This design was run with modified .lib files in place of the original ASAP7 PDK's. Gate delays, capacitances and power were changed (see the excerpt below), so these are not the results of the original ASAP7. The PDK's .lef, .gds and wire RC files are unchanged.

[src/rtl/pkt_tx_sched_if.sv]
// Handshake bundle between the softmax engine, the transmit scheduler and
// the UART controller. The scheduler uses the slave view; the surrounding
// logic (engine + UART side) uses the master view.
interface pkt_tx_sched_if #(
    parameter int PKT_W = 128
);
    logic             sm_valid;
    logic [PKT_W-1:0] sm_packet;
    logic             sm_ready;
    logic             uart_valid;
    logic [PKT_W-1:0] uart_data;
    logic             uart_done;

    modport master (
        output sm_valid, sm_packet, uart_done,
        input  sm_ready, uart_valid, uart_data
    );

    modport slave (
        input  sm_valid, sm_packet, uart_done,
        output sm_ready, uart_valid, uart_data
    );
endinterface

[src/rtl/pkt_tx_sched.sv]
// pkt_tx_sched: buffers softmax result packets and hands them one at a time
// to the UART controller, waiting for tx completion (or a watchdog expiry)
// before releasing the next one. Transmission is gated by tx_en.
// Optional feature macro: PKT_TX_SCHED_FLUSH_EN adds a 'flush' input that
// empties the buffer and forces the scheduler back to IDLE.
module pkt_tx_sched #(
    parameter int PKT_W       = 128,
    parameter int DEPTH       = 4,
    parameter int TIMEOUT_CYC = 65535
) (
    input  logic                       clk,
    input  logic                       rst,
    pkt_tx_sched_if.slave              bus,
    input  logic                       tx_en,
`ifdef PKT_TX_SCHED_FLUSH_EN
    input  logic                       flush,
`endif
    output logic                       busy,
    output logic [$clog2(DEPTH):0]     level,
    output logic [7:0]                 pkt_cnt,
    output logic                       timeout_err
);
    localparam int AW = $clog2(DEPTH);
    localparam int LW = AW + 1;

    typedef enum logic [1:0] {
        IDLE      = 2'd0,
        LOAD      = 2'd1,
        WAIT_DONE = 2'd2
    } state_t;

    state_t           state_q, state_d;
    logic [PKT_W-1:0] mem_q [DEPTH];
    logic [AW-1:0]    wr_ptr_q, wr_ptr_d;
    logic [AW-1:0]    rd_ptr_q, rd_ptr_d;
    logic [LW-1:0]    level_q, level_d;
    logic [15:0]      wdog_q, wdog_d;
    logic [7:0]       pkt_cnt_q, pkt_cnt_d;
    logic             terr_q, terr_d;

    logic             ready_w;
    logic             push;
    logic             done_ev;
    logic             drop_ev;
    logic             pop;
    logic             flush_ev;

`ifdef PKT_TX_SCHED_FLUSH_EN
    assign flush_ev = flush;
`else
    assign flush_ev = 1'b0;
`endif

    // Ready is taken from the registered count, so a pop cannot free a slot
    // for a same-cycle push when the buffer is full.
    assign ready_w = (level_q != LW'(DEPTH));
    assign push    = bus.sm_valid && ready_w;
    // Completion wins over a watchdog expiry landing in the same cycle.
    assign done_ev = (state_q == WAIT_DONE) && bus.uart_done;
    assign drop_ev = (state_q == WAIT_DONE) && !bus.uart_done &&
                     (wdog_q == 16'(TIMEOUT_CYC - 1));
    assign pop     = done_ev || drop_ev;

    // FSM state register
    always_ff @(posedge clk) begin
        if (rst) begin
            state_q <= IDLE;
        end else begin
            state_q <= state_d;
        end
    end

    // FSM next-state: start only with data buffered and tx enabled
    always_comb begin
        state_d = state_q;
        unique case (state_q)
            IDLE:      if (level_q != '0 && tx_en) state_d = LOAD;
            LOAD:      state_d = WAIT_DONE;
            WAIT_DONE: if (pop) state_d = IDLE;
            default:   state_d = IDLE;
        endcase
        if (flush_ev) state_d = IDLE;
    end

    // FSM outputs: one-cycle valid pulse, head held while a packet is in flight
    always_comb begin
        bus.uart_valid = (state_q == LOAD);
        bus.uart_data  = '0;
        if (state_q != IDLE) bus.uart_data = mem_q[rd_ptr_q];
    end

    // Buffer/counter next-state; flush leaves pkt_cnt and timeout_err alone
    always_comb begin
        wr_ptr_d  = wr_ptr_q;
        rd_ptr_d  = rd_ptr_q;
        level_d   = level_q;
        wdog_d    = '0;
        pkt_cnt_d = pkt_cnt_q;
        terr_d    = terr_q;
        if (flush_ev) begin
            wr_ptr_d = '0;
            rd_ptr_d = '0;
            level_d  = '0;
        end else begin
            if (push) wr_ptr_d = wr_ptr_q + AW'(1);
            if (pop)  rd_ptr_d = rd_ptr_q + AW'(1);
            level_d = level_q + LW'(push) - LW'(pop);
            if (state_q == WAIT_DONE && !pop) wdog_d = wdog_q + 16'd1;
            if (done_ev) pkt_cnt_d = pkt_cnt_q + 8'd1;
            if (drop_ev) terr_d = 1'b1;
        end
    end

    // Buffer/counter registers
    always_ff @(posedge clk) begin
        if (rst) begin
            wr_ptr_q  <= '0;
            rd_ptr_q  <= '0;
            level_q   <= '0;
            wdog_q    <= '0;
            pkt_cnt_q <= '0;
            terr_q    <= 1'b0;
        end else begin
            wr_ptr_q  <= wr_ptr_d;
            rd_ptr_q  <= rd_ptr_d;
            level_q   <= level_d;
            wdog_q    <= wdog_d;
            pkt_cnt_q <= pkt_cnt_d;
            terr_q    <= terr_d;
        end
    end

    // Packet storage; contents need no reset since level gates visibility
    always_ff @(posedge clk) begin
        if (push && !flush_ev) mem_q[wr_ptr_q] <= bus.sm_packet;
    end

    assign bus.sm_ready = ready_w;
    assign busy         = (state_q != IDLE) || (level_q != '0);
    assign level        = level_q;
    assign pkt_cnt      = pkt_cnt_q;
    assign timeout_err  = terr_q;
endmodule
[src/flat_wrapper.sv]
// flat-port wrapper written by rule: the top's interface ports become plain ports
module pkt_tx_sched_flat 
#(
    parameter int PKT_W       = 128,
    parameter int DEPTH       = 4,
    parameter int TIMEOUT_CYC = 65535
)
  (clk, rst, tx_en, busy, level, pkt_cnt, timeout_err, bus_sm_valid, bus_sm_packet, bus_uart_done, bus_sm_ready, bus_uart_valid, bus_uart_data);
  pkt_tx_sched_if #(.PKT_W(PKT_W)) bus_i ();
  input  logic clk;
  input  logic rst;
  input  logic tx_en;
  output logic busy;
  output logic [$clog2(DEPTH):0] level;
  output logic [7:0] pkt_cnt;
  output logic timeout_err;
  input wire logic [$bits(bus_i.sm_valid)-1:0] bus_sm_valid;
  input wire logic [$bits(bus_i.sm_packet)-1:0] bus_sm_packet;
  input wire logic [$bits(bus_i.uart_done)-1:0] bus_uart_done;
  output wire logic [$bits(bus_i.sm_ready)-1:0] bus_sm_ready;
  output wire logic [$bits(bus_i.uart_valid)-1:0] bus_uart_valid;
  output wire logic [$bits(bus_i.uart_data)-1:0] bus_uart_data;
  assign bus_i.sm_valid = bus_sm_valid;
  assign bus_i.sm_packet = bus_sm_packet;
  assign bus_i.uart_done = bus_uart_done;
  assign bus_sm_ready = bus_i.sm_ready;
  assign bus_uart_valid = bus_i.uart_valid;
  assign bus_uart_data = bus_i.uart_data;
  pkt_tx_sched #(.PKT_W(PKT_W), .DEPTH(DEPTH), .TIMEOUT_CYC(TIMEOUT_CYC)) u_core (.clk(clk), .rst(rst), .bus(bus_i), .tx_en(tx_en), .busy(busy), .level(level), .pkt_cnt(pkt_cnt), .timeout_err(timeout_err));
endmodule
[config.mk]
export PLATFORM = asap7
export DESIGN_NAME = pkt_tx_sched_flat
export DESIGN_NICKNAME = d
export VERILOG_FILES = /design/src/rtl/pkt_tx_sched_if.sv /design/src/rtl/pkt_tx_sched.sv /design/src/flat_wrapper.sv
export SDC_FILE = /design/constraint.sdc
export NUM_CORES = 1
export LEC_CHECK = 0
export BC_NLDM_LIB_FILES = /design/modified/asap7sc7p5t_AO_RVT_FF_nldm_211120.lib /design/modified/asap7sc7p5t_INVBUF_RVT_FF_nldm_220122.lib /design/modified/asap7sc7p5t_OA_RVT_FF_nldm_211120.lib /design/modified/asap7sc7p5t_SIMPLE_RVT_FF_nldm_211120.lib /design/modified/asap7sc7p5t_SEQ_RVT_FF_nldm_220123.lib
export BUFFER_PORTS_ARGS = -buffer_cell BUFx2_ASAP7_75t_R
export CAP_MARGIN = 20
export CORE_ASPECT_RATIO = 1.4
export CORE_MARGIN = 2
export CORE_UTILIZATION = 64
export CORNER = BC
export CTS_CLUSTER_DIAMETER = 8
export CTS_CLUSTER_SIZE = 30
export DETAILED_ROUTE_END_ITERATION = 6
export PLACE_DENSITY_LB_ADDON = 0.3
export SLEW_MARGIN = 20
export SYNTH_ARGS = -nofsm -noshare
export SYNTH_HDL_FRONTEND = slang
export SYNTH_SLANG_ARGS = --single-unit
[constraint.sdc]
# times in ps, capacitances in fF
create_clock -name clk -period 560 [get_ports clk]
set_input_delay 0 -clock clk [delete_from_list [all_inputs] [get_ports clk]]
set_output_delay 0 -clock clk [all_outputs]
set_load 1 [all_outputs]
[asap7_excerpts/config.mk]
# Excerpt of asap7/config.mk
# The design's config.mk overrides what is set with ?=.
export DONT_USE_CELLS          = *x1p*_ASAP7* *xp*_ASAP7*
export DONT_USE_CELLS          += SDF* ICG*
export IO_PLACER_H             ?= M4
export IO_PLACER_V             ?= M5
export MIN_ROUTING_LAYER       ?= M2
export MIN_CLK_ROUTING_LAYER   ?= M4
export MAX_ROUTING_LAYER       ?= M7
[asap7_excerpts/tech.lef]
# Excerpt of asap7/lef/asap7_tech_1x_201209.lef
LAYER M1
  TYPE ROUTING ;
  DIRECTION VERTICAL ;
  PITCH 0.036 ;
  WIDTH 0.018 ;
END M1
LAYER M2
  TYPE ROUTING ;
  DIRECTION HORIZONTAL ;
  WIDTH 0.018 ;
  PITCH 0.045 0.036 ;
END M2
LAYER M3
  TYPE ROUTING ;
  DIRECTION VERTICAL ;
  PITCH 0.036 ;
  WIDTH 0.018 ;
END M3
LAYER M4
  TYPE ROUTING ;
  DIRECTION HORIZONTAL ;
  PITCH 0.048 ;
  WIDTH 0.024 ;
END M4
LAYER M5
  TYPE ROUTING ;
  DIRECTION VERTICAL ;
  PITCH 0.048 ;
  WIDTH 0.024 ;
END M5
LAYER M6
  TYPE ROUTING ;
  DIRECTION HORIZONTAL ;
  PITCH 0.064 ;
  WIDTH 0.032 ;
END M6
LAYER M7
  TYPE ROUTING ;
  DIRECTION VERTICAL ;
  PITCH 0.064 ;
  WIDTH 0.032 ;
  TYPE ROUTING ;
  DIRECTION VERTICAL ;
END M7
# Excerpt of asap7/lef/asap7sc7p5t_28_R_1x_220121a.lef
SITE asap7sc7p5t
  CLASS CORE ;
  SIZE 0.054 BY 0.270 ;
END asap7sc7p5t
[asap7_excerpts/setRC.tcl]
# Excerpt of asap7/setRC.tcl
# Resistance in kohm and capacitance in fF, per um of wire. Final timing uses extracted values instead.
set_layer_rc -layer M2 -resistance 4.62311E-02 -capacitance 1.84542E-01
set_layer_rc -layer M3 -resistance 3.63251E-02 -capacitance 1.53955E-01
set_layer_rc -layer M4 -resistance 2.03083E-02 -capacitance 1.89434E-01
set_layer_rc -layer M5 -resistance 1.93005E-02 -capacitance 1.71593E-01
set_layer_rc -layer M6 -resistance 1.18619E-02 -capacitance 1.76146E-01
set_layer_rc -layer M7 -resistance 1.25311E-02 -capacitance 1.47030E-01
set_wire_rc -signal -resistance 3.23151E-02 -capacitance 1.73323E-01
set_wire_rc -clock -resistance 5.13971E-02 -capacitance 1.44549E-01
[asap7_excerpts/modified/cells.lib]
/* modified .lib (not the original values) */
/* Excerpt of the modified library that the flow read. It holds, for a selection of cell families,
   the type with the most instances after synthesis of run 1. Some cells of the worst setup path
   after synthesis of run 1 are included. Some of that path's arcs have their delay table, with only
   the index points near the path's slews and loads. Of an arc's conditions, only those that set its
   delay on the path are kept. Further tables are examples, with their first few index points only.
   Units and nominal conditions, the same in each file, are given once. Everything else is left out.
   */
/* /design/modified/asap7sc7p5t_AO_RVT_FF_nldm_211120.lib (modified) */
library (asap7sc7p5t_AO_RVT_FF_nldm_211120) {
  delay_model : table_lookup;
  capacitive_load_unit (1,ff);
  leakage_power_unit : "1pW";
  time_unit : "1ps";
  voltage_unit : "1V";
  input_threshold_pct_fall : 50;
  input_threshold_pct_rise : 50;
  nom_voltage : 0.77;
  output_threshold_pct_fall : 50;
  output_threshold_pct_rise : 50;
  slew_lower_threshold_pct_fall : 10;
  slew_lower_threshold_pct_rise : 10;
  slew_upper_threshold_pct_fall : 90;
  slew_upper_threshold_pct_rise : 90;
  lu_table_template (delay_template_7x7_x1) {
    variable_1 : input_net_transition;
    variable_2 : total_output_net_capacitance;
  }
  power_lut_template (power_template_7x7_x1) {
    variable_1 : input_transition_time;
    variable_2 : total_output_net_capacitance;
  }
  cell (AO21x1_ASAP7_75t_R) {
    area : 0.08748;
    leakage_power () {
      value : 114.821;
    }
    pin (Y) {
      direction : output;
      function : "(A1 * A2) + (B)";
      internal_power () {
        related_pin : "B";
        when : "(!A1 * !A2)";
        rise_power (power_template_7x7_x1) {
          index_1 ("5, 10, 20");
          index_2 ("0.72, 1.44");
          values ( \
            "0.178125, 0.186505", \
            "0.169572, 0.176468", \
            "0.164564, 0.170815" \
          );
        }
      }
    }
    pin (A1) {
      direction : input;
      capacitance : 0.669609;
    }
    pin (A2) {
      direction : input;
      capacitance : 0.684907;
    }
    pin (B) {
      direction : input;
      capacitance : 0.68522;
    }
  }
  cell (AOI21x1_ASAP7_75t_R) {
    area : 0.11664;
    pin (Y) {
      direction : output;
      function : "(!A1 * !B) + (!A2 * !B)";
      timing () {
        related_pin : "A2";
        timing_sense : negative_unate;
        timing_type : combinational;
        cell_fall (delay_template_7x7_x1) {
          index_1 ("20, 40");
          index_2 ("1.44, 2.88, 5.76");
          values ( \
            "13.1614, 17.4333, 25.24", \
            "16.0884, 21.0554, 29.8972" \
          );
        }
      }
    }
    pin (A1) {
      direction : input;
      capacitance : 1.33897;
    }
    pin (A2) {
      direction : input;
      capacitance : 1.17695;
    }
    pin (B) {
      direction : input;
      capacitance : 1.34095;
    }
  }
}
/* /design/modified/asap7sc7p5t_INVBUF_RVT_FF_nldm_220122.lib (modified) */
library (asap7sc7p5t_INVBUF_RVT_FF_nldm_211120) {
  lu_table_template (delay_template_7x7_x1) {
    variable_1 : input_net_transition;
    variable_2 : total_output_net_capacitance;
  }
  cell (BUFx2_ASAP7_75t_R) {
    area : 0.0729;
    leakage_power () {
      value : 167.869;
    }
    pin (Y) {
      direction : output;
      function : "A";
      timing () {
        related_pin : "A";
        timing_sense : positive_unate;
        timing_type : combinational;
        cell_rise (delay_template_7x7_x1) {
          index_1 ("5, 10, 20");
          index_2 ("1.44, 2.88, 5.76");
          values ( \
            "13.3463, 15.7516, 20.0168", \
            "14.95, 17.3492, 21.6169", \
            "17.792, 20.1762, 24.4331" \
          );
        }
      }
    }
    pin (A) {
      direction : input;
      capacitance : 0.802088;
    }
  }
  cell (INVx1_ASAP7_75t_R) {
    area : 0.04374;
    leakage_power () {
      value : 43.3795;
    }
    pin (Y) {
      direction : output;
      function : "!A";
      timing () {
        related_pin : "A";
        timing_sense : negative_unate;
        timing_type : combinational;
        cell_rise (delay_template_7x7_x1) {
          index_1 ("5, 10, 20");
          index_2 ("0.72, 1.44, 2.88");
          values ( \
            "6.28063, 8.66876, 13.3451", \
            "8.06795, 10.7023, 15.3576", \
            "10.5973, 14.0966, 19.6106" \
          );
        }
      }
    }
    pin (A) {
      direction : input;
      capacitance : 0.738413;
    }
  }
}
/* /design/modified/asap7sc7p5t_OA_RVT_FF_nldm_211120.lib (modified) */
library (asap7sc7p5t_OA_RVT_FF_nldm_211120) {
  lu_table_template (delay_template_7x7_x1) {
    variable_1 : input_net_transition;
    variable_2 : total_output_net_capacitance;
  }
  cell (OA211x2_ASAP7_75t_R) {
    area : 0.11664;
    leakage_power () {
      value : 126.35;
    }
    pin (Y) {
      direction : output;
      function : "(A1 * B * C) + (A2 * B * C)";
    }
    pin (A1) {
      direction : input;
      capacitance : 0.757632;
    }
    pin (A2) {
      direction : input;
      capacitance : 0.798587;
    }
    pin (B) {
      direction : input;
      capacitance : 0.611824;
    }
    pin (C) {
      direction : input;
      capacitance : 0.626165;
    }
  }
  cell (OA31x2_ASAP7_75t_R) {
    area : 0.2187;
    pin (Y) {
      direction : output;
      function : "(A1 * B1) + (A2 * B1) + (A3 * B1)";
      timing () {
        related_pin : "A1";
        timing_sense : positive_unate;
        timing_type : combinational;
        cell_fall (delay_template_7x7_x1) {
          index_1 ("20, 40, 80");
          index_2 ("5.76, 11.52");
          values ( \
            "36.0274, 45.9577", \
            "39.4342, 49.4516", \
            "44.3258, 54.5899" \
          );
        }
      }
    }
    pin (A1) {
      direction : input;
      capacitance : 1.3676;
    }
    pin (A2) {
      direction : input;
      capacitance : 1.37363;
    }
    pin (A3) {
      direction : input;
      capacitance : 1.62217;
    }
    pin (B1) {
      direction : input;
      capacitance : 0.77863;
    }
  }
}
/* /design/modified/asap7sc7p5t_SIMPLE_RVT_FF_nldm_211120.lib (modified) */
library (asap7sc7p5t_SIMPLE_RVT_FF_nldm_250407) {
  lu_table_template (delay_template_7x7) {
    variable_1 : input_net_transition;
    variable_2 : total_output_net_capacitance;
  }
  power_lut_template (power_template_7x7) {
    variable_1 : input_transition_time;
    variable_2 : total_output_net_capacitance;
  }
  cell (AND2x2_ASAP7_75t_R) {
    area : 0.08748;
    pin (Y) {
      direction : output;
      function : "(A * B)";
      timing () {
        related_pin : "B";
        timing_sense : positive_unate;
        timing_type : combinational;
        cell_rise (delay_template_7x7) {
          index_1 ("5, 10");
          index_2 ("1.44, 2.88, 5.76");
          values ( \
            "19.5005, 22.8658, 28.652", \
            "21.4499, 24.8006, 30.6048" \
          );
        }
      }
    }
    pin (A) {
      direction : input;
      capacitance : 0.786083;
    }
    pin (B) {
      direction : input;
      capacitance : 0.802045;
    }
  }
  cell (AND3x1_ASAP7_75t_R) {
    area : 0.08748;
    cell_leakage_power : 71.5754;
    leakage_power () {
      value : 71.5754;
    }
    pin (Y) {
      direction : output;
      function : "(A * B * C)";
    }
    pin (A) {
      direction : input;
      capacitance : 0.908118;
    }
    pin (B) {
      direction : input;
      capacitance : 0.851301;
    }
    pin (C) {
      direction : input;
      capacitance : 0.89713;
    }
  }
  cell (FAx1_ASAP7_75t_R) {
    area : 0.20412;
    cell_leakage_power : 314.129;
    leakage_power () {
      value : 314.129;
    }
    pin (CON) {
      direction : output;
      function : "(!A * !B) + (!A * !CI) + (!B * !CI)";
      timing () {
        related_pin : "B";
        timing_sense : negative_unate;
        timing_type : combinational;
        when : "(!A * CI)";
        cell_rise (delay_template_7x7) {
          index_1 ("10, 20, 40, 80");
          index_2 ("0.72, 1.44");
          values ( \
            "22.5144, 27.8861", \
            "26.5856, 31.9562", \
            "33.8046, 40.1511", \
            "43.7379, 51.9178" \
          );
        }
      }
    }
    pin (SN) {
      direction : output;
      function : "(A * B * !CI) + (A * !B * CI) + (!A * B * CI) + (!A * !B * !CI)";
    }
    pin (A) {
      direction : input;
      capacitance : 2.738;
    }
    pin (B) {
      direction : input;
      capacitance : 3.00425;
    }
    pin (CI) {
      direction : input;
      capacitance : 2.21273;
    }
  }
  cell (NAND2x1_ASAP7_75t_R) {
    area : 0.08748;
    cell_leakage_power : 179.636;
    leakage_power () {
      value : 179.636;
    }
    pin (Y) {
      direction : output;
      function : "(!A) + (!B)";
      timing () {
        related_pin : "B";
        timing_sense : negative_unate;
        timing_type : combinational;
        cell_rise (delay_template_7x7) {
          index_1 ("20, 40");
          index_2 ("0.72, 1.44, 2.88");
          values ( \
            "16.2748, 20.8008, 27.969", \
            "21.5941, 27.5238, 36.9342" \
          );
        }
      }
    }
    pin (A) {
      direction : input;
      capacitance : 1.25162;
    }
    pin (B) {
      direction : input;
      capacitance : 1.25344;
    }
  }
  cell (NOR2x1_ASAP7_75t_R) {
    area : 0.08748;
    cell_leakage_power : 85.7823;
    leakage_power () {
      value : 85.7823;
    }
    pin (Y) {
      direction : output;
      function : "(!A * !B)";
      timing () {
        related_pin : "A";
        timing_sense : negative_unate;
        timing_type : combinational;
        cell_rise (delay_template_7x7) {
          index_1 ("5, 10");
          index_2 ("0.72, 1.44, 2.88");
          values ( \
            "6.31528, 8.07355, 11.5125", \
            "7.44964, 9.26403, 12.7202" \
          );
        }
      }
      internal_power () {
        related_pin : "B";
        rise_power (power_template_7x7) {
          index_1 ("5, 10, 20");
          index_2 ("0.72, 1.44");
          values ( \
            "0.676021, 0.691644", \
            "0.658651, 0.671608", \
            "0.655582, 0.662156" \
          );
        }
      }
    }
    pin (A) {
      direction : input;
      capacitance : 1.15481;
    }
    pin (B) {
      direction : input;
      capacitance : 1.17044;
    }
  }
  cell (OR3x1_ASAP7_75t_R) {
    area : 0.08748;
    cell_leakage_power : 127.412;
    leakage_power () {
      value : 127.412;
    }
    pin (Y) {
      direction : output;
      function : "(A) + (B) + (C)";
    }
    pin (A) {
      direction : input;
      capacitance : 0.895562;
    }
    pin (B) {
      direction : input;
      capacitance : 0.840066;
    }
    pin (C) {
      direction : input;
      capacitance : 0.885387;
    }
  }
  cell (OR5x2_ASAP7_75t_R) {
    area : 0.13122;
    pin (Y) {
      direction : output;
      function : "(A) + (B) + (C) + (D) + (E)";
      timing () {
        related_pin : "E";
        timing_sense : positive_unate;
        timing_type : combinational;
        cell_fall (delay_template_7x7) {
          index_1 ("10, 20");
          index_2 ("2.88, 5.76, 11.52");
          values ( \
            "40.6192, 45.9955, 54.6847", \
            "41.9707, 47.3527, 56.0403" \
          );
        }
      }
    }
    pin (A) {
      direction : input;
      capacitance : 0.77715;
    }
    pin (B) {
      direction : input;
      capacitance : 0.715884;
    }
    pin (C) {
      direction : input;
      capacitance : 0.713159;
    }
    pin (D) {
      direction : input;
      capacitance : 0.712989;
    }
    pin (E) {
      direction : input;
      capacitance : 0.770492;
    }
  }
  cell (XNOR2x2_ASAP7_75t_R) {
    area : 0.16038;
    cell_leakage_power : 270.139;
    leakage_power () {
      value : 270.139;
    }
    pin (Y) {
      direction : output;
      function : "(A * B) + (!A * !B)";
      timing () {
        related_pin : "B";
        timing_sense : non_unate;
        timing_type : combinational;
        cell_rise (delay_template_7x7) {
          index_1 ("5, 10");
          index_2 ("1.44, 2.88");
          values ( \
            "20.2804, 22.5535", \
            "21.748, 24.0141" \
          );
        }
      }
    }
    pin (A) {
      direction : input;
      capacitance : 1.27704;
    }
    pin (B) {
      direction : input;
      capacitance : 1.19692;
    }
  }
}
/* /design/modified/asap7sc7p5t_SEQ_RVT_FF_nldm_220123.lib (modified) */
library (asap7sc7p5t_SEQ_RVT_FF_nldm_220123) {
  lu_table_template (delay_template_7x7) {
    variable_1 : input_net_transition;
    variable_2 : total_output_net_capacitance;
  }
  power_lut_template (passive_power_template_7x1) {
    variable_1 : input_transition_time;
  }
  cell (DFFHQNx1_ASAP7_75t_R) {
    area : 0.2916;
    leakage_power () {
      value : 271.256;
    }
    pin (QN) {
      direction : output;
      function : "IQN";
      timing () {
        related_pin : "CLK";
        timing_sense : non_unate;
        timing_type : rising_edge;
        cell_fall (delay_template_7x7) {
          index_1 ("5, 10, 20");
          index_2 ("1.44, 2.88, 5.76, 11.52");
          values ( \
            "55.1151, 64.0109, 77.6553, 100.413", \
            "57.4683, 66.3663, 80.0092, 102.744", \
            "61.651, 70.5395, 84.1869, 106.968" \
          );
        }
      }
    }
    pin (CLK) {
      direction : input;
      capacitance : 0.51679;
      internal_power () {
        when : "(!D * !QN)";
        fall_power (passive_power_template_7x1) {
          index_1 ("5, 10, 20");
          values ( \
            "0.70074, 0.695084, 0.69005" \
          );
        }
      }
    }
    pin (D) {
      direction : input;
      capacitance : 0.615136;
    }
    ff (IQN,IQNN) {
      clocked_on : "CLK";
      next_state : "!D";
    }
  }
}
Results with the modified .lib:
# Use of the excerpt's cells after synthesis of run 1
synth_cell_usage:
  columns: ["lib_cell", "n", "total_area_um2"]
  rows:
  - ["DFFHQNx1", 548, 159.797]
  - ["NOR2x1", 513, 44.877]
  - ["AO21x1", 512, 44.790]
  - ["INVx1", 278, 12.160]
  - ["NAND2x1", 272, 23.795]
  - ["OA211x2", 258, 30.093]
  - ["BUFx2", 199, 14.507]
  - ["AND3x1", 22, 1.925]
  - ["OR3x1", 12, 1.050]
  - ["AND2x2", 10, 0.875]
  - ["XNOR2x2", 5, 0.802]
  - ["AOI21x1", 3, 0.350]
  - ["OA31x2", 1, 0.219]
  - ["FAx1", 1, 0.204]
  - ["OR5x2", 1, 0.131]
  - ["types not in the excerpt (16)", 183, 18.823]
  - ["total", 2818, 354.396]

# Slew, load and delay along the worst setup path after synthesis of run 1
# No wires, ideal clock.
synth_launch:
  kind: "register -> register"
  launch_clock_arrival_ps: 0.0
synth_path_arcs:
  columns: ["lib_cell", "arc", "edge_in_out", "input_transition_ps", "load_cap_fF", "cell_delay_ps", "out_arrival_ps"]
  rows:
  - ["DFFHQNx1", "CLK -> QN", "rise -> fall", 0.0, 4.57, 69.6, 69.6]
  - ["OR5x1", "A -> Y", "fall -> fall", 50.2, 1.56, 36.5, 106.2]
  - ["OR5x2", "E -> Y", "fall -> fall", 15.5, 5.57, 46.4, 152.6]
  - ["OA31x2", "A1 -> Y", "fall -> fall", 23.8, 9.61, 43.3, 195.9]
  - ["NAND2x1", "B -> Y", "fall -> rise", 39.7, 1.18, 25.2, 221.1]
  - ["AOI21x1", "A2 -> Y", "rise -> fall", 33.1, 3.00, 20.2, 241.3]
  - ["FAx1", "B -> CON", "fall -> rise", 33.8, 1.20, 35.6, 276.9]
  - ["XNOR2x2", "B -> Y", "rise -> fall", 54.2, 1.08, 31.0, 307.9]
  - ["XNOR2x2", "B -> Y", "fall -> rise", 8.8, 0.80, 20.4, 328.2]
  - ["AND2x2", "B -> Y", "rise -> rise", 8.3, 0.62, 18.9, 347.1]
synth_capture:
  arrival_ps: 347.1
  t_required_ps: 536.5
  path_slack_ps: 189.3

Results with the modified .lib:
==> flow_summary.ini, run 1 <==
[worst_setup_path]
required_ps = 560
end_kind = output port
crit_chain = BUFx24 -> NAND2x1 -> OA211x2 -> OA21x2 -> BUFx2
arrival_ps = 483
r2r_cells = 7
rrSetupSlack_ps = 103
r2r_start = u_core.level[1]$_SDFF_PP0_
cp-start-kind = register
r2r-end = u_core.mem_q[0][102]$_DFFE_PP_
critPathKind = register to output port
path_max_fanout = 88
slowest_stage = DFFHQNx3
slowest_delay_ps = 146
crit_end = bus_uart_data[51]

[power]
ir_worst_vdd_uv = 8774
power_density_nw_per_um2 = 17900
total_leakage_power_nw = 482.7

[sta]
max_freq_mhz = 2069
period_minus_slack_ps = 483.2
maxSlewHeadroom = 0.3454
setup_viol = 0
rsz0062_at_grt = no
drv_slew = 0
hold_viol = 0
hold_slack_ps = 2.353
period_share = 0.8629
finalWorstSetupSlack_ps = 76.79
finClkSkew_ps = 11.14
worst_slew_pin_slew_ps = 209.5
setup-tns-final_ps = 0

[global_routing]
grt_max_degree = 129
first_global_vias = 25910
grt_pass1_wl_um = 12980
grtUsagem4 = 0.03345
track_usage = 0.1270
grt-ovfl-total = 0
gr-usage-m3 = 0.2793
grt_use_m2 = 0.2722
globalRoute.busiestLayer = M3

[routing]
drt_iter0_drc = 871
route.detailed.drc = 0
drt-pass1-iter-count = 4
drtAntennaViolNets = 0
wl_um = 9626
avgViaCountPerCell = 7.276
via_count = 30180
wl_per_cell_um = 2.321

[status]
outcome = finished, final reports clean

[clock_tree]
path_clk_slew_ps = 20
cts_resized = 0
clk_latency_ps = 86
cts-root-buf = BUFx8
cts_buffer_depth = 3
cts_tree = built
holdBufCountCts = 636
htreeDepth = 1
cts.sinks = 548
cts_setup_buffers = 0
cts_buffers = 25

[finish]
fin_util = 0.8313
final_common_cell = BUFx2
diodes = 0
area_growth_pct = 28.03
fin_area_sq_um = 453.7
final_nets = 4064
multi_input_area_sq_um = 167.1
regArea_sq_um = 159.9
most-common-layout-cells = BUFx2 (1256), DFFHQNx1 (546), NOR2x1 (513)
fillers = 1823
drive_gt1_frac = 0.4493

[floorplanning]
rows = 102
fp.dieW_um = 23.89
core_area_sq_um = 545.8
initial_core_util = 0.6493
die-area_sq_um = 760.6
die_h_um = 31.84
io_pins = 276

[synthesis]
yosysWarnings = 1
yosysTopAreaCellShare = 0.4509
yosys.cell_types.count = 31
mappedNetlistArea_sq_um = 354.4
syn-num-nets = 2952
synth-seq-cells = 548
yosys-top-cells-area = DFFHQNx1 (45%), NOR2x1 (13%), AO21x1 (13%)
synth_top_area_cell = DFFHQNx1
avgSynthCellArea_sq_um = 0.1258
syn-instance-count = 2818
ys_seq_area_frac = 0.4509

[placement]
gp_congestion = 0.5715
dp_hpwl_um = 4616
pre_cts_ws_ps = 169.4
placed_area_sq_um = 371.2
port-buffer-count = 275

[min_path]
hp-class = input port to register
hold-path-cell-count = 9

[flow_run]
drv_cap = 0
==> area by class of cell <==
cell class	count	area share
Inverter	279	0.02699
Tap cell	204	0.01311
Sequential cell	548	0.3523
Multi-Input combinational cell	1778	0.3683
Clock inverter	11	0.005591
Timing Repair Buffer	1298	0.2150
Clock buffer	30	0.01864
==> sequential cells by signal, indices dropped and copies added, names as in the netlist, named ones only <==
| register | flops |
|---|---|
| u_core.mem_q | 512 |
| u_core.wdog_q | 16 |
| u_core.pkt_cnt | 8 |
| u_core.level | 3 |
| u_core.rd_ptr_q | 2 |
| u_core.state_q | 2 |
| u_core.wr_ptr_q | 2 |
| u_core.timeout_err | 1 |
==> metrics by stage <==
stage               power, mW  cells
floorplan               5.998   2818
CTS                     7.816   3803
global route            8.290   4148
finish                  8.124   4148
global placement        6.304   3124
detailed placement      6.368   3126
==> how the worst min path moves through the flow <==
stage                           start                        endpoint  slack (ps)
global placement                  rst      u_core.level[1]$_SDFF_PP0_          14
floorplan                         rst      u_core.level[1]$_SDFF_PP0_         -10
finish                          tx_en  u_core.state_q[0]$_SDFFE_PP0P_           2
CTS                 bus_sm_packet[85]   u_core.mem_q[1][85]$_DFFE_PP_         -75
detailed placement                rst      u_core.level[1]$_SDFF_PP0_          13
global route        bus_sm_packet[17]   u_core.mem_q[2][17]$_DFFE_PP_         0.8
==> cells in the mapped netlist <==
cell      number
DFFHQNx1     548
NOR2x1       513
AO21x1       512
INVx1        278
NAND2x1      272
OA211x2      258
BUFx2        199
OA21x2       131
AND3x1        22
BUFx3         13
OR3x1         12
AND2x2        10
OR2x2          9
OAI21x1        6
OR4x1          5
OR5x1          5
XNOR2x2        5
AND4x2         3
AOI21x1        3
XOR2x2         3
AND4x1         1
AO21x2         1
BUFx6f         1
FAx1           1
INVx2          1
NAND2x2        1
OA31x2         1
OR2x4          1
OR3x2          1
OR3x4          1
OR5x2          1
==> kinds of logic (layout without fill, tap and decap cells) <==
kind of cell,count (synthesis),in the layout,synth area share
compound gates,912,912,0.2529
xor+xnor,8,8,0.003620
fa+ha+maj,1,1,0.0005760
buf+inv,492,1618,0.07903
flops,548,548,0.4509
simple gates,857,857,0.2130
==> report_power, final <==
group | switching [mW] | internal [mW]
registers | 0.662 | 2.70
clock network | 0.568 | 0.604
logic | 1.33 | 2.26
==> per-layer routing <==
metal	wire length (um)	vias to the layer above	part of all wire
M1	-	11440	-
M3	5048	2607	0.52
M2	2896	15840	0.30
M7	0	-	0
M5	327	0	0.034
M6	0	0	0
M4	1354	296	0.14
==> worst max-delay path: cells and delay by family (launching register included) <==
kind | cells | cell delay (ps)
flops | 1 | 146
buf+inv | 2 | 71
compound gates | 2 | 64
simple gates | 1 | 50
No activity file was read; power rests on OpenSTA's default activity.
==> run 2, diff against run 1 <==
==> constraint.sdc (replaced) <==
# times in ps, capacitances in fF
create_clock -name clk -period 560 [get_ports clk]
set_input_delay 28 -clock clk [delete_from_list [all_inputs] [get_ports clk]]
set_output_delay 28 -clock clk [all_outputs]
set_load 1 [all_outputs]
Results with the modified .lib:
==> run 2 against run 1 <==
Clock skew increased by 1.6 ps. Clock-buffer cell count fell by 1. Non-clock buffer count fell by 314.
==> flow_summary.ini, run 2 (same netlist as run 1, synthesis figures left out) <==
[status]
outcome = finished, final reports clean

[flow_run]
drv_cap = 0

[floorplanning]
fp.dieW_um = 23.89
io_pins = 276
die_h_um = 31.84
die-area_sq_um = 760.6
rows = 102
initial_core_util = 0.6493
core_area_sq_um = 545.8

[finish]
final_common_cell = BUFx2
final_cells = 3841
final_nets = 3752
top_register = u_core.mem_q
most-common-layout-cells = BUFx2 (942), DFFHQNx1 (546), NOR2x1 (513)
largest_reg_flops = 512
diodes = 0
fin_area_sq_um = 431.2
area_growth_pct = 21.68
drive_gt1_frac = 0.4023
fin_util = 0.7901

[min_path]
hold-path-cell-count = 6
holdCritStartpoint = bus_sm_packet[85]
min_to = u_core.mem_q[3][85]$_DFFE_PP_
hp-class = input port to register

[power]
p_sw_mw = 2.483
finalPower_mw = 8.003
power_density_nw_per_um2 = 18560
seqPwrFrac = 0.417
ir_worst_vdd_uv = 9513
power_frac_clock = 0.155
combPwrFrac = 0.428
switching_share = 0.3103
internal_power_mw = 5.519
total_leakage_power_nw = 454.1

[routing]
route.detailed.drc = 0
wl_per_cell_um = 2.130
drtAntennaViolNets = 0
drt_iter0_drc = 828
via_count = 27320
wl_um = 8183
drt-pass1-iter-count = 4
avgViaCountPerCell = 7.112

[worst_setup_path]
r2r-end = u_core.mem_q[2][71]$_DFFE_PP_
critPathKind = register to output port
slowest_stage = DFFHQNx3
r2r_start = u_core.level[1]$_SDFF_PP0_
cp-start-kind = register
end_kind = output port
required_ps = 532
cp_num_buf_inv = 2
cp_top_family = flip-flops
rrSetupSlack_ps = 127
crit_chain = BUFx6f -> NAND2x1 -> OA211x2 -> OA21x2 -> BUFx2
path_max_fanout = 52
arrival_ps = 448
r2r_cells = 5
slowest_delay_ps = 145

[clock_tree]
path_clk_slew_ps = 27
cts-root-buf = BUFx8
htreeDepth = 1
cts_buffer_depth = 3
cts.sinks = 548
holdBufCountCts = 637
cts_setup_buffers = 0
cts_buffers = 27
clk_latency_ps = 91
cts_tree = built
cts_resized = 0

[sta]
finalWorstSetupSlack_ps = 83.92
setup-tns-final_ps = 0
finClkSkew_ps = 12.77
worst_slew_pin_slew_ps = 214.9
hold_viol = 0
drv_slew = 0
setup_viol = 0
hold_slack_ps = 2.467
period_minus_slack_ps = 476.1
period_share = 0.8501
maxSlewHeadroom = 0.3286
max_freq_mhz = 2100
rsz0062_at_grt = no

[placement]
port-buffer-count = 275
gp_congestion = 0.5616
dp_hpwl_um = 4626
dp.cells = 3126
pre_cts_ws_ps = 163.6
placed_area_sq_um = 370.1

[global_routing]
grt-ovfl-total = 0
grt_max_degree = 129
grt_pass1_wl_um = 12750
track_usage = 0.1235
first_global_vias = 25870
==> run 2: changes by cell type in the layout (fill, tap and decap cells not counted), moves of 2 or more <==
cell | previous run | this run
BUFx24 | 3 | 0
INVx1 | 279 | 281
BUFx2 | 1256 | 942
BUFx6f | 18 | 20
BUFx3 | 20 | 22
CKINVDCx12 | 0 | 2
INVx4 | 0 | 3
==> run 2: power by group through the flow <==
stage               combinational, mW  sequential (mW)  clock, mW
global placement                 2.94             3.36          0
finish                           3.43             3.34       1.24
CTS                              3.36             3.33       1.24
global route                     3.55             3.37       1.28
floorplan                        2.67             3.33          0
detailed placement               2.98             3.38          0
==> run 2: layout make-up <==
type | count | area [sq um]
clock buffer | 29 | 8.602
clock inverter | 19 | 3.937
fill | 2151 | 114.6
inverter | 279 | 12.25
multi-input combinational | 1778 | 167.1
sequential | 548 | 159.9
tap | 204 | 5.949
timing repair buffer | 984 | 73.51
==> run 2: how the worst max path moves through the flow <==
stage,startpoint,end,slack (ps),cells past startpoint
6_report,register,bus_uart_data[78],84,5
5_1_grt,register,bus_uart_data[40],77,5
4_1_cts,register,bus_uart_data[8],101,5
3_5_place_dp,u_core.level[1]$_SDFF_PP0_,u_core.mem_q[2][83]$_DFFE_PP_,164,6
3_3_place_gp,u_core.level[1]$_SDFF_PP0_,u_core.mem_q[2][72]$_DFFE_PP_,167,6
2_1_floorplan,u_core.wdog_q[9]$_SDFF_PP0_,u_core.level[2]$_SDFF_PP0_,189,9
==> run 2: routing by layer <==
layer	global-route usage	routed length (um)	vias to the layer above
M1	-	-	10820
M2	0.2750	2730	14420
M3	0.2723	4215	1862
M4	0.02843	1033	221
M5	0.01917	203	0
M6	0	0	0
M7	0	0	-
==> run 2: worst reg2reg max path, stage by stage (launching register included) <==
cell      delay (ps)
DFFHQNx1          95
NAND2x2           52
OA21x2            52
AND3x4            70
BUFx6f            44
AO21x1            99
==> run 3, diff against run 2 <==
--- a/config.mk
+++ b/config.mk
@@ -5,6 +5,7 @@
 export SDC_FILE = /design/constraint.sdc
 export NUM_CORES = 1
 export LEC_CHECK = 0
+export ABC_AREA = 1
 export BC_NLDM_LIB_FILES = /design/modified/asap7sc7p5t_AO_RVT_FF_nldm_211120.lib /design/modified/asap7sc7p5t_INVBUF_RVT_FF_nldm_220122.lib /design/modified/asap7sc7p5t_OA_RVT_FF_nldm_211120.lib /design/modified/asap7sc7p5t_SIMPLE_RVT_FF_nldm_211120.lib /design/modified/asap7sc7p5t_SEQ_RVT_FF_nldm_220123.lib
 export BUFFER_PORTS_ARGS = -buffer_cell BUFx2_ASAP7_75t_R
 export CAP_MARGIN = 20
@@ -16,6 +17,7 @@
 export CTS_CLUSTER_SIZE = 30
 export DETAILED_ROUTE_END_ITERATION = 6
 export PLACE_DENSITY_LB_ADDON = 0.3
+export RECOVER_POWER = 25
 export SLEW_MARGIN = 20
 export SYNTH_ARGS = -nofsm -noshare
 export SYNTH_HDL_FRONTEND = slang
Results with the modified .lib:
==> run 3 against run 2 <==
The flow now finishes with violations (max-slew violations). Combinational power shrank 9.6%. Largest power group is now sequential cells. Highest routed layer is now M6. Critical path type unchanged. Critical path depth grew 1. Maximum frequency shrank 9.9%. Hold slack gained 1.4 ps.
==> flow_summary.ini, run 3 <==
[synthesis]
yosys.cell_types.count = 31
ys.flop_type = DFFHQNx1
synthArstFlopShare = 0
yosys-top-cells-area = DFFHQNx1 (45%), AO21x1 (16%), NOR2x1 (14%)
yosysWarnings = 1
synth_common_cells = AO21x1 (631), NOR2x1 (559), DFFHQNx1 (548), INVx1 (163), BUFx2 (146)
synth_top_area_cell = DFFHQNx1
ys_seq_area_frac = 0.4499
syn-instance-count = 2730
synth-seq-cells = 548
mappedNetlistArea_sq_um = 355.2
syn-num-nets = 2864
avgSynthCellArea_sq_um = 0.1301
yosysTopAreaCellShare = 0.4499
yosysMostFrequentCell = AO21x1

[worst_setup_path]
critPathKind = register to output port
cp-start-kind = register
path_max_fanout = 47
end_kind = output port
rrSetupSlack_ps = 38
r2r-end = u_core.mem_q[3][50]$_DFFE_PP_
r2r_start = u_core.level[1]$_SDFF_PP0_
r2r_cells = 10
required_ps = 532
arrival_ps = 501

[floorplanning]
rows = 102
die_h_um = 31.87
initial_core_util = 0.6508
fp.dieW_um = 23.91
core_area_sq_um = 545.8
io_pins = 276
die-area_sq_um = 762.1

[clock_tree]
cts.sinks = 548
cts_tree = built
cts_setup_buffers = 0
path_clk_slew_ps = 18
cts-root-buf = BUFx8
htreeDepth = 1
cts_buffer_depth = 3
cts_buffers = 25
cts_resized = 0
clk_latency_ps = 83

[placement]
pre_cts_ws_ps = 168.9
gp_congestion = 0.5736
dp_hpwl_um = 4822
port-buffer-count = 275

[global_routing]
grt_pass1_wl_um = 12950
track_usage = 0.1261
first_global_vias = 25560
grt-ovfl-total = 0
grt_max_degree = 90

[finish]
fin_util = 0.7824
largest_reg_flops = 512
final_common_cell = BUFx2
fillers = 2210
most-common-layout-cells = BUFx2 (937), AO21x1 (631), NOR2x1 (562)
drive_gt1_frac = 0.3744
diodes = 0
area_growth_pct = 20.21
top_register = u_core.mem_q
final_nets = 3660

[status]
violations = max-slew violations
outcome = finished with violations

[routing]
wl_um = 8405
wl_per_cell_um = 2.244
avgViaCountPerCell = 7.319
via_count = 27420
drt-pass1-iter-count = 4
drtAntennaViolNets = 0
drt_iter0_drc = 599
route.detailed.drc = 0

[min_path]
hold-path-cell-count = 5
holdCritStartpoint = bus_sm_packet[86]
min_to = u_core.mem_q[0][86]$_DFFE_PP_
hp-class = input port to register

[power]
ir_worst_vdd_uv = 8953
total_leakage_power_nw = 436.5
finalPower_mw = 7.569
power_density_nw_per_um2 = 17730

[sta]
rsz0062_at_grt = no
period_minus_slack_ps = 528.6
setup_viol = 0
period_share = 0.9438
drv_slew = 14
max_freq_mhz = 1892
worst_slew_pin_slew_ps = 324.2
hold_viol = 0
maxSlewHeadroom = -0.01311
setup-tns-final_ps = 0
finalWorstSetupSlack_ps = 31.45
finClkSkew_ps = 8.569

[flow_run]
drv_cap = 0
## run 3: cell types whose count changed after synthesis, sizes merged, moves of 10 or more
cell | previous run | this run
NOR2 | 513 | 564
OA211 | 258 | 128
INV | 279 | 170
AOI21 | 3 | 133
OR3 | 14 | 4
AO21 | 513 | 640
NOR3 | 0 | 12
NAND2 | 273 | 135
## run 3: critical path, cell delays in order (launching register included)
cell      delay (ps)
DFFHQNx3         131
BUFx6f            37
BUFx24            49
NAND2x1           42
OA211x2           36
OA21x2            25
BUFx2             17
## run 3: routing by layer
metal | GRT usage | wire length, um | vias to the layer above | share of wire
M5 | 0.02474 | 257 | 2 | 0.031
M1 | - | - | 10630 | -
M3 | 0.2780 | 4365 | 1878 | 0.52
M2 | 0.2794 | 2857 | 14700 | 0.34
M7 | 0 | 0 | - | 0
M6 | 0 | 11 | 0 | 0.0013
M4 | 0.02566 | 913 | 217 | 0.11
## run 3: through the flow
stage | instance area, sq um | std cells | hold slack, ps
global route | 427.0 | 3746 | 0.3123
global placement | 369.4 | 3053 | 41.07
finish | 427.0 | 3746 | 3.901
CTS | 425.4 | 3716 | -40.43
floorplan | 355.2 | 2730 | 26.65
detailed placement | 369.4 | 3053 | 40.82
## run 3: cell type report
type | instances | area [sq um] | area share
sequential | 548 | 159.9 | 0.3744
multi-input combinational | 1799 | 169.5 | 0.3969
clock buffer | 30 | 8.456 | 0.01980
inverter | 170 | 7.582 | 0.01776
tap | 204 | 5.949 | 0.01393
clock inverter | 13 | 2.318 | 0.005429
timing repair buffer | 982 | 73.35 | 0.1718
## run 3: timing repair
item                       4_1_cts  5_1_grt
hold buffers                   620       29
setup endpoints to repair        0        0
hold endpoints to repair       526       38
## run 3: cell families after synthesis
family	Yosys count	synth area share
AO/OA/AOI/OAI	1044	0.2851
AND/OR/NAND/NOR	744	0.1877
XOR/XNOR	10	0.004515
buffers and inverters	383	0.07220
adder cells (fa/ha/maj)	1	0.0005746
flip-flops	548	0.4499
## run 3: how the worst max path moves through the flow
stage / from / endpoint / slack (ps) / cells past startpoint
2_1_floorplan: u_core.wdog_q[9]$_SDFF_PP0_ / u_core.level[1]$_SDFF_PP0_ / 242 / 8
3_3_place_gp: register / bus_uart_data[122] / 170 / 6
3_5_place_dp: register / bus_uart_data[122] / 169 / 6
4_1_cts: register / bus_uart_data[122] / 65 / 6
5_1_grt: register / bus_uart_data[46] / 22 / 6
6_report: register / bus_uart_data[102] / 31 / 6
## run 3: where the power goes
group	switching (mW)	internal (mW)
Combinational	1.10	1.99
Sequential	0.648	2.67
Clock	0.553	0.600
Total	2.30	5.27
